### src/rtl/cpu_pkg.sv
// Shared fetch/execute types: assembler state encoding, decoded packet
// layout and the opcode values both stages need to agree on.
package cpu_pkg;

  // Byte-assembly FSM states of the fetch stage.
  typedef enum logic [2:0] {
    FetchOp   = 3'd0,
    FetchReg  = 3'd1,
    FetchImm1 = 3'd2,
    FetchImm2 = 3'd3,
    Halted    = 3'd4
  } fetch_state_t;

  // One fully decoded instruction as handed to execute.
  typedef struct packed {
    logic [4:0]  opcode;
    logic [2:0]  dst;
    logic        hasimm1;
    logic        hasimm2;
    logic [2:0]  src1;
    logic [2:0]  src2;
    logic [7:0]  imm1;
    logic [7:0]  imm2;
    logic [15:0] pc;
    logic [15:0] next_pc;
  } fetch_pkt_t;

  // Control-flow opcodes; execute redirects fetch on jmp/cal/ret.
  localparam logic [4:0] OP_JMP = 5'b11000;
  localparam logic [4:0] OP_CAL = 5'b11001;
  localparam logic [4:0] OP_RET = 5'b11010;
  localparam logic [4:0] OP_HLT = 5'b11111;

endpackage

### src/rtl/fetch_queue.sv
// Small FIFO of decoded fetch packets between the assembler and execute.
// The head entry drives the consumer directly; flush empties it in one edge
// and wins over any push or pop in the same cycle.
module fetch_queue
  import cpu_pkg::*;
#(
  parameter int DEPTH = 2
) (
  input  logic       clk,
  input  logic       rst_n,
  input  logic       flush,
  input  logic       push,
  input  fetch_pkt_t push_pkt,
  input  logic       pop,
  output fetch_pkt_t head_pkt,
  output logic       head_valid,
  output logic       full
);

  localparam int PTR_W = (DEPTH > 1) ? $clog2(DEPTH) : 1;
  localparam int CNT_W = $clog2(DEPTH + 1);
  localparam logic [PTR_W-1:0] LAST_PTR = PTR_W'(DEPTH - 1);
  localparam logic [CNT_W-1:0] FULL_CNT = CNT_W'(DEPTH);

  fetch_pkt_t       mem_q [DEPTH];
  fetch_pkt_t       mem_d [DEPTH];
  logic [PTR_W-1:0] wr_ptr_q, wr_ptr_d;
  logic [PTR_W-1:0] rd_ptr_q, rd_ptr_d;
  logic [CNT_W-1:0] count_q, count_d;
  logic             push_fire;
  logic             pop_fire;

  // Pointer advance with explicit wrap so non-trivial depths stay correct.
  function automatic logic [PTR_W-1:0] ptr_inc(input logic [PTR_W-1:0] p);
    return (p == LAST_PTR) ? '0 : p + 1'b1;
  endfunction

  assign head_valid = (count_q != '0);
  assign full       = (count_q == FULL_CNT);
  assign push_fire  = push && !flush;
  assign pop_fire   = pop && head_valid && !flush;
  assign head_pkt   = mem_q[rd_ptr_q];

  // Next-state for storage, pointers and occupancy.
  always_comb begin
    for (int i = 0; i < DEPTH; i++) begin
      mem_d[i] = mem_q[i];
    end
    wr_ptr_d = wr_ptr_q;
    rd_ptr_d = rd_ptr_q;
    count_d  = count_q;
    if (flush) begin
      wr_ptr_d = '0;
      rd_ptr_d = '0;
      count_d  = '0;
    end else begin
      if (push_fire) begin
        mem_d[wr_ptr_q] = push_pkt;
        wr_ptr_d        = ptr_inc(wr_ptr_q);
      end
      if (pop_fire) begin
        rd_ptr_d = ptr_inc(rd_ptr_q);
      end
      count_d = count_q + CNT_W'(push_fire) - CNT_W'(pop_fire);
    end
  end

  // Queue registers; reset clears entries so the head reads all-zero.
  always_ff @(posedge clk) begin
    if (!rst_n) begin
      for (int i = 0; i < DEPTH; i++) begin
        mem_q[i] <= '0;
      end
      wr_ptr_q <= '0;
      rd_ptr_q <= '0;
      count_q  <= '0;
    end else begin
      for (int i = 0; i < DEPTH; i++) begin
        mem_q[i] <= mem_d[i];
      end
      wr_ptr_q <= wr_ptr_d;
      rd_ptr_q <= rd_ptr_d;
      count_q  <= count_d;
    end
  end

endmodule

### src/rtl/instr_fetch.sv
// Byte-serial instruction fetch: walks the 8-bit ROM, assembles 2..4 byte
// instructions into decoded packets and queues them for execute.
// Optional build macro IFETCH_HALT_STOP_EN: stop fetching after a halt
// opcode is pushed until a redirect arrives.
module instr_fetch
  import cpu_pkg::*;
#(
  parameter int          QUEUE_DEPTH = 2,
  parameter logic [15:0] RESET_PC    = 16'h0000
) (
  input  logic        clk,
  input  logic        rst_n,
  output logic [15:0] rom_addr,
  input  logic [7:0]  rom_data,
  output logic        out_valid,
  input  logic        out_ready,
  output logic [4:0]  out_opcode,
  output logic [2:0]  out_dst,
  output logic        out_hasimm1,
  output logic        out_hasimm2,
  output logic [2:0]  out_src1,
  output logic [2:0]  out_src2,
  output logic [7:0]  out_imm1,
  output logic [7:0]  out_imm2,
  output logic [15:0] out_pc,
  output logic [15:0] out_next_pc,
  input  logic        redirect_valid,
  input  logic [15:0] redirect_pc
);

  fetch_state_t state_q, state_d;
  logic [15:0]  fetch_pc_q, fetch_pc_d;
  logic [4:0]   opcode_q, opcode_d;
  logic [2:0]   dst_q, dst_d;
  logic [15:0]  pc_q, pc_d;
  logic         hasimm1_q, hasimm1_d;
  logic         hasimm2_q, hasimm2_d;
  logic [2:0]   src1_q, src1_d;
  logic [2:0]   src2_q, src2_d;
  logic [7:0]   imm1_q, imm1_d;

  logic         push_req;
  fetch_pkt_t   push_pkt;
  fetch_pkt_t   head_pkt;
  logic         q_valid;
  logic         q_full;
  logic         pop_now;
  logic         slot_free;

  // A pop this cycle frees the slot the next instruction will need, so
  // starting an instruction only requires room at its eventual push.
  assign pop_now   = q_valid && out_ready;
  assign slot_free = !q_full || pop_now;
  assign rom_addr  = fetch_pc_q;

  // Assembler next-state, byte latching and push generation.
  always_comb begin
    state_d    = state_q;
    fetch_pc_d = fetch_pc_q;
    opcode_d   = opcode_q;
    dst_d      = dst_q;
    pc_d       = pc_q;
    hasimm1_d  = hasimm1_q;
    hasimm2_d  = hasimm2_q;
    src1_d     = src1_q;
    src2_d     = src2_q;
    imm1_d     = imm1_q;
    push_req   = 1'b0;

    // The final byte of a packet comes straight from rom_data; the rest
    // from the latches filled on earlier cycles.
    push_pkt         = '0;
    push_pkt.opcode  = opcode_q;
    push_pkt.dst     = dst_q;
    push_pkt.pc      = pc_q;
    push_pkt.hasimm1 = hasimm1_q;
    push_pkt.hasimm2 = hasimm2_q;
    push_pkt.src1    = src1_q;
    push_pkt.src2    = src2_q;
    push_pkt.imm1    = imm1_q;
    push_pkt.imm2    = 8'h00;
    push_pkt.next_pc = fetch_pc_q + 16'd1;

    case (state_q)
      FetchOp: begin
        if (slot_free) begin
          opcode_d   = rom_data[4:0];
          dst_d      = rom_data[7:5];
          pc_d       = fetch_pc_q;
          fetch_pc_d = fetch_pc_q + 16'd1;
          state_d    = FetchReg;
        end
      end
      FetchReg: begin
        hasimm1_d  = rom_data[7];
        hasimm2_d  = rom_data[6];
        src1_d     = rom_data[5:3];
        src2_d     = rom_data[2:0];
        imm1_d     = 8'h00;
        fetch_pc_d = fetch_pc_q + 16'd1;
        push_pkt.hasimm1 = rom_data[7];
        push_pkt.hasimm2 = rom_data[6];
        push_pkt.src1    = rom_data[5:3];
        push_pkt.src2    = rom_data[2:0];
        push_pkt.imm1    = 8'h00;
        if (rom_data[7]) begin
          state_d = FetchImm1;
        end else if (rom_data[6]) begin
          state_d = FetchImm2;
        end else begin
          push_req = 1'b1;
        end
      end
      FetchImm1: begin
        imm1_d        = rom_data;
        fetch_pc_d    = fetch_pc_q + 16'd1;
        push_pkt.imm1 = rom_data;
        if (hasimm2_q) begin
          state_d = FetchImm2;
        end else begin
          push_req = 1'b1;
        end
      end
      FetchImm2: begin
        fetch_pc_d    = fetch_pc_q + 16'd1;
        push_pkt.imm2 = rom_data;
        push_req      = 1'b1;
      end
      Halted: begin
        // Address frozen; only a redirect or reset leaves this state.
      end
      default: begin
        state_d = FetchOp;
      end
    endcase

    if (push_req) begin
      state_d = FetchOp;
`ifdef IFETCH_HALT_STOP_EN
      if (push_pkt.opcode == OP_HLT) begin
        state_d = Halted;
      end
`endif
    end

    // Redirect abandons any partial instruction and restarts at the target.
    if (redirect_valid) begin
      state_d    = FetchOp;
      fetch_pc_d = redirect_pc;
      push_req   = 1'b0;
    end
  end

  // Assembler state, fetch address and partial-instruction latches.
  always_ff @(posedge clk) begin
    if (!rst_n) begin
      state_q    <= FetchOp;
      fetch_pc_q <= RESET_PC;
      opcode_q   <= '0;
      dst_q      <= '0;
      pc_q       <= '0;
      hasimm1_q  <= 1'b0;
      hasimm2_q  <= 1'b0;
      src1_q     <= '0;
      src2_q     <= '0;
      imm1_q     <= '0;
    end else begin
      state_q    <= state_d;
      fetch_pc_q <= fetch_pc_d;
      opcode_q   <= opcode_d;
      dst_q      <= dst_d;
      pc_q       <= pc_d;
      hasimm1_q  <= hasimm1_d;
      hasimm2_q  <= hasimm2_d;
      src1_q     <= src1_d;
      src2_q     <= src2_d;
      imm1_q     <= imm1_d;
    end
  end

  fetch_queue #(
    .DEPTH (QUEUE_DEPTH)
  ) u_queue (
    .clk        (clk),
    .rst_n      (rst_n),
    .flush      (redirect_valid),
    .push       (push_req),
    .push_pkt   (push_pkt),
    .pop        (out_ready),
    .head_pkt   (head_pkt),
    .head_valid (q_valid),
    .full       (q_full)
  );

  assign out_valid   = q_valid;
  assign out_opcode  = head_pkt.opcode;
  assign out_dst     = head_pkt.dst;
  assign out_hasimm1 = head_pkt.hasimm1;
  assign out_hasimm2 = head_pkt.hasimm2;
  assign out_src1    = head_pkt.src1;
  assign out_src2    = head_pkt.src2;
  assign out_imm1    = head_pkt.imm1;
  assign out_imm2    = head_pkt.imm2;
  assign out_pc      = head_pkt.pc;
  assign out_next_pc = head_pkt.next_pc;

endmodule

### config.mk
export PLATFORM = ihp-sg13g2
export DESIGN_NAME = instr_fetch
export DESIGN_NICKNAME = d
export VERILOG_FILES = /design/src/rtl/cpu_pkg.sv /design/src/rtl/fetch_queue.sv /design/src/rtl/instr_fetch.sv
export SDC_FILE = /design/constraint.sdc
export NUM_CORES = 1
export LEC_CHECK = 0
export BUFFER_PORTS_ARGS = -buffer_cell sg13g2_buf_2
export CAP_MARGIN = 30
export CORE_MARGIN = 17
export CORE_UTILIZATION = 45
export CTS_BUF_LIST = sg13g2_buf_8
export DETAILED_ROUTE_END_ITERATION = 7
export GPL_TIMING_DRIVEN = 1
export PLACE_DENSITY = 0.62
export SLEW_MARGIN = 20
export SYNTH_ARGS = -nofsm -noshare
export SYNTH_HDL_FRONTEND = slang
export SYNTH_HIERARCHICAL = 1
export SYNTH_SLANG_ARGS = --single-unit
### constraint.sdc
create_clock -name clk -period 2 [get_ports clk]
set_input_delay 0.1 -clock clk [delete_from_list [all_inputs] [get_ports clk]]
set_output_delay 0.1 -clock clk [all_outputs]
set_load 0.05 [all_outputs]
==> metrics.cfg, run 1 <==
[outcome]
outcome = finished, violations left
violations = max-fanout violations

[die]
ios = 109
die_area_um2 = 54000
placeableCoreArea_um2 = 38100
initial_utilization = 0.464
rows = 51
tapCellCount = 0
die_h_um = 232
die_w_um = 232

[placed_design]
post_dp_cell_area_um2 = 20000
dp_hpwl_mm = 27.4
place.gp.congestion = 0.496
io_buffers = 108
placed_cells = 1336
pre_cts_ws_ps = 346

[sta]
drv_fanout = 1
tightestPinTransition_ps = 356
post-route-period-util = 0.821
fin_skew_ps = 4.43
hold_viol = 0
relSlewSlack = 0.858
fmax_mhz = 609
min_period_ps = 1640
setup_tns_ps = 0
drv_slew = 0
setup_viol = 0
rsz0062_at_grt = no
setup_slack_ps = 358
hold-worst-slack_ps = 20.5

[flow_run]
maxCapViolCount = 0

[drt]
drtIter0Drc = 407
wl_per_cell_um = 25.7
drc = 0
drt_pass1_iterations = 4
routed_wl_mm = 35.9
vias_per_cell = 5.59
vias = 7809
ant_nets = 0

[min_path]
worstHoldStart = redirect_pc[12]
min_path_type = in -> reg

[global_routing]
grt_pass1_wl_mm = 55.8
antenna_found_initial = 0
grt_pass1_vias = 8299
use_metal3 = 0.142
grt_use_total = 0.0882
use_metal4 = 0
grt.overflow.total = 0
grt_max_degree = 17
use_metal2 = 0.219
top_usage_layer = Metal2

[power_and_ir_drop]
irDropWorstVdd_uv = 6280
power.leakage_nw = 1140
p_per_area_nw_per_um2 = 402
finalPower_mw = 8.61

[finish]
final_nets = 1427
stdcell_area_um2 = 21400
stdcell_count = 1398
final_cell_mix = dfrbpq_1 (191), tiehi (191), a21oi_1 (154), nand3_1 (138), buf_1 (129)
final_util = 0.561
drive_gt1_frac = 0.122
antenna-diode-count = 0
layout-area-overhead-vs-synth_pct = 20.9

[synthesis]
postSynthCellCount = 995
synth-warning-count = 4
synth_area_um2 = 17700
ys_types = 31
yosys.area.top_type = dfrbpq_1
avgSynthCellArea_um2 = 17.8
synthTopCellsByArea = dfrbpq_1 (53%), mux2_1 (9.7%), a21oi_1 (7.9%)
ys_ff_latch = 191
synth_top_area_share = 0.529
yosysSeqAreaShare = 0.529

[clock_network]
htreeDepth = 5
clockBufferDepth = 3
cts_sinks = 191
cts_buffers = 49
cts-root-buf = buf_8
clk_pin_slew_ps = 30
cts_setup_buffers = 0
clock_latency_ps = 300
cts_tree = done

[critical_path]
start_kind = flip-flop
crit_slowest_cell = nor2b_2
worstPathCellList = nand2b_1, a22oi_1, nor2_1, nor2b_2, buf_1, buf_2, buf_1, nand3_1, a21oi_1
max_stage_delay_ps = 300
startpoint = state_q[0]
arrival_ps = 1820
path_common_cell = buf_1
criticalPathCategory = reg -> reg
r2r_setup_slack_ps = 360
cp.required_ps = 2180
cp-end-kind = flip-flop
r2r_start = state_q[0]
critPathMaxFanout = 8

-- where the power goes --
group | internal (mW) | switching (mW)
registers | 5.26 | 0.0513
logic | 0.154 | 0.266
clock network | 1.80 | 1.09
total | 7.21 | 1.40
-- worst paths after layout --
path	end	cells past startpoint
max	u_queue/mem_q[0][51]	9
max reg2reg	u_queue/mem_q[0][51]	9
min	rom_addr[12]	3
min reg2reg	u_queue/mem_q[1][34]	2
-- cell families after synthesis --
group | Yosys count | synth area share
AO/OA/AOI/OAI | 247 | 0.127
XOR/XNOR | 31 | 0.0254
buffers and inverters | 101 | 0.0600
flip-flops | 191 | 0.529
multiplexers | 96 | 0.0985
other | 2 | 0.000820
AND/OR/NAND/NOR | 327 | 0.160
-- worst max-delay path, delay by kind of cell, from the launching register on --
family	cells	cell delay, ps
AND/OR/NAND/NOR	4	740
buffers and inverters	3	440
AO/OA/AOI/OAI	2	160
flip-flops	1	190
-- layer usage --
| layer | wire length (µm) | vias up |
|---|---|---|
| Metal5 | 0 | - |
| Metal2 | 19300 | 3496 |
| Metal1 | - | 4231 |
| Metal4 | 552 | 0 |
| Metal3 | 16000 | 82 |
-- layout make-up --
cell class | instances | area [µm²]
Tie cell | 191 | 1390
Clock buffer | 49 | 1160
Multi-Input combinational cell | 701 | 7260
Inverter | 8 | 45.4
Timing Repair Buffer | 257 | 2190
Sequential cell | 191 | 9360
Fill cell | 2140 | 16700
Clock inverter | 1 | 5.44
-- state kept, by name (all words and copies together) (netlist names), named ones only --
| register | cells |
|---|---|
| u_queue/mem_q | 128 |
| pc_q | 16 |
| rom_addr | 16 |
| imm1_q | 8 |
| opcode_q | 5 |
| dst_q | 3 |
| src1_q | 3 |
| src2_q | 3 |
| state_q | 2 |
| u_queue/count_q | 2 |
| hasimm1_q | 1 |
| hasimm2_q | 1 |
| u_queue/rd_ptr_q | 1 |
| u_queue/wr_ptr_q | 1 |
-- what timing repair did --
action / CTS / global route
hold endpoints to repair: 12 / 0
resized for setup: 0 / 0
hold buffers: 12 / 0
-- synth_stat cells, drive strengths merged --
cell,number
and2,52
nor2b,11
nand3b,1
nor3,2
a21oi,154
nand2,88
tiehi,2
nor2,16
a22oi,1
or2,1
nand4,3
xor2,11
o21ai,91
dfrbpq,191
nand3,138
inv,8
and3,3
or3,1
xnor2,20
nor4,3
buf,93
mux2,96
a21o,1
nand2b,8
(Power assumes the default switching activity.)
==> inputs of run 2 (changes only) <==
Clock period 2 ns to 1.55 ns, I/O delays scaled along.
==> metrics.cfg, run 2 (same netlist as run 1, synthesis figures left out) <==
[sta]
setup_tns_ps = 0
fmax_mhz = 698
relSlewSlack = 0.833
drv_fanout = 1
rsz0062_at_grt = no
fin_skew_ps = 6.53
setup_viol = 0
hold_viol = 0
post-route-period-util = 0.925
drv_slew = 0
min_period_ps = 1430
tightestPinTransition_ps = 419

[drt]
drt_pass1_iterations = 4
highest_layer = Metal4
vias_per_cell = 5.53
drtIter0Drc = 330
dr_wl_metal4_um = 709
routed_wl_mm = 36.0
wl_metal3_mm = 16.4
vias = 7898
ant_nets = 0
drc = 0
wl_metal2_mm = 19.0
wl_per_cell_um = 25.3

[clock_network]
clk_pin_slew_ps = 30
cts_buffers = 49
clock_latency_ps = 310
htreeDepth = 5
cts_sinks = 191
cts_tree = done
cts-root-buf = buf_8
clockBufferDepth = 3

[die]
initial_utilization = 0.464
placeableCoreArea_um2 = 38100
rows = 51
die_area_um2 = 54000
die_w_um = 232
die_h_um = 232
tapCellCount = 0
ios = 109

[global_routing]
antenna_found_initial = 0
grt_max_degree = 17
grt_use_total = 0.0889
grt_pass1_vias = 8337
grt.overflow.total = 0
grt_pass1_wl_mm = 56.3

[min_path]
min_path_type = in -> reg
holdPathStages = 4
hold_end = rom_addr[0]
worstHoldStart = redirect_pc[0]

[critical_path]
cp-end-kind = primary output
start_kind = flip-flop
criticalPathCategory = reg -> out
r2r_cells = 6
regToRegEndpoint = u_queue/mem_q[0][15]
r2r_setup_slack_ps = 150
critPathMaxFanout = 8
cp.required_ps = 1470
arrival_ps = 1360
r2r_start = rom_addr[5]

[finish]
top_register = u_queue/mem_q
drive_gt1_frac = 0.137
largest_reg_flops = 128
layout-area-overhead-vs-synth_pct = 23.2
antenna-diode-count = 0
stdcell_area_um2 = 21800
final_cell_mix = dfrbpq_1 (191), tiehi (191), a21oi_1 (154), nand3_1 (138), buf_2 (131)
final_nets = 1456

[outcome]
outcome = finished, violations left
violations = max-fanout violations

[power_and_ir_drop]
irDropWorstVdd_uv = 9370
p_per_area_nw_per_um2 = 510
power.leakage_nw = 1130

[flow_run]
maxCapViolCount = 0

[placed_design]
io_buffers = 108
post_dp_cell_area_um2 = 20400
dp_hpwl_mm = 28.1
place.gp.congestion = 0.505

## run 2: final cells by class
type                       instances  area, µm²
clock buffer                      49       1160
clock inverter                     1       5.44
fill                            2121      16300
inverter                           8       45.4
multi-input combinational        701       7260
sequential                       191       9360
tie                              191       1390
timing repair buffer             286       2580
## run 2: stage by stage
| step | power [mW] | cells | hold slack, ps | util | setup WS [ps] |
|---|---|---|---|---|---|
| 2_1_floorplan | 7.25 | 1184 | 176 | - | 76.3 |
| 3_3_place_gp | 7.44 | 1361 | 275 | 0.535 | 129 |
| 3_5_place_dp | 7.44 | 1362 | 284 | 0.535 | 99.9 |
| 4_1_cts | 11.2 | 1426 | 11.7 | 0.571 | 71.0 |
| 5_1_grt | 11.4 | 1427 | 13.3 | 0.572 | 3.13 |
| 6_report | 11.1 | 1427 | 25.9 | 0.572 | 116 |
## run 2: routing by layer
| metal | vias to the layer above | global-route usage |
|---|---|---|
| Metal5 | - | 0 |
| Metal4 | 0 | 0.000966 |
| Metal3 | 103 | 0.145 |
| Metal2 | 3513 | 0.216 |
| Metal1 | 4282 | - |
## run 2: worst max path at each step
| stage | start | endpoint | slack [ps] | cells past startpoint |
|---|---|---|---|---|
| 6_report | flip-flop | out_next_pc[12] | 120 | 4 |
| 4_1_cts | flip-flop | out_next_pc[12] | 70 | 4 |
| 2_1_floorplan | rom_addr[3] | u_queue/mem_q[0][15] | 80 | 6 |
| 5_1_grt | rom_addr[5] | u_queue/mem_q[1][15] | 3 | 6 |
| 3_5_place_dp | state_q[0] | u_queue/mem_q[1][44] | 100 | 9 |
| 3_3_place_gp | state_q[0] | u_queue/mem_q[1][44] | 130 | 9 |
## run 2: what timing repair did
item	4_1_cts	5_1_grt
gates resized for setup	0	5
setup buffers	0	1
hold buffers	14	0
hold endpoints to repair	14	0
setup endpoints to repair	0	64
## run 2: power by group
| part | internal, mW | total, mW | switching [mW] |
|---|---|---|---|
| registers | 6.78 | 6.83 | 0.0465 |
| logic | 0.216 | 0.580 | 0.364 |
| clock network | 2.32 | 3.71 | 1.39 |
## run 2: critical path: stages (launching register included)
cell and delay [ps]:
dfrbpq_1 310, buf_8 150, buf_1 220, mux2_1 220
buf_2 140
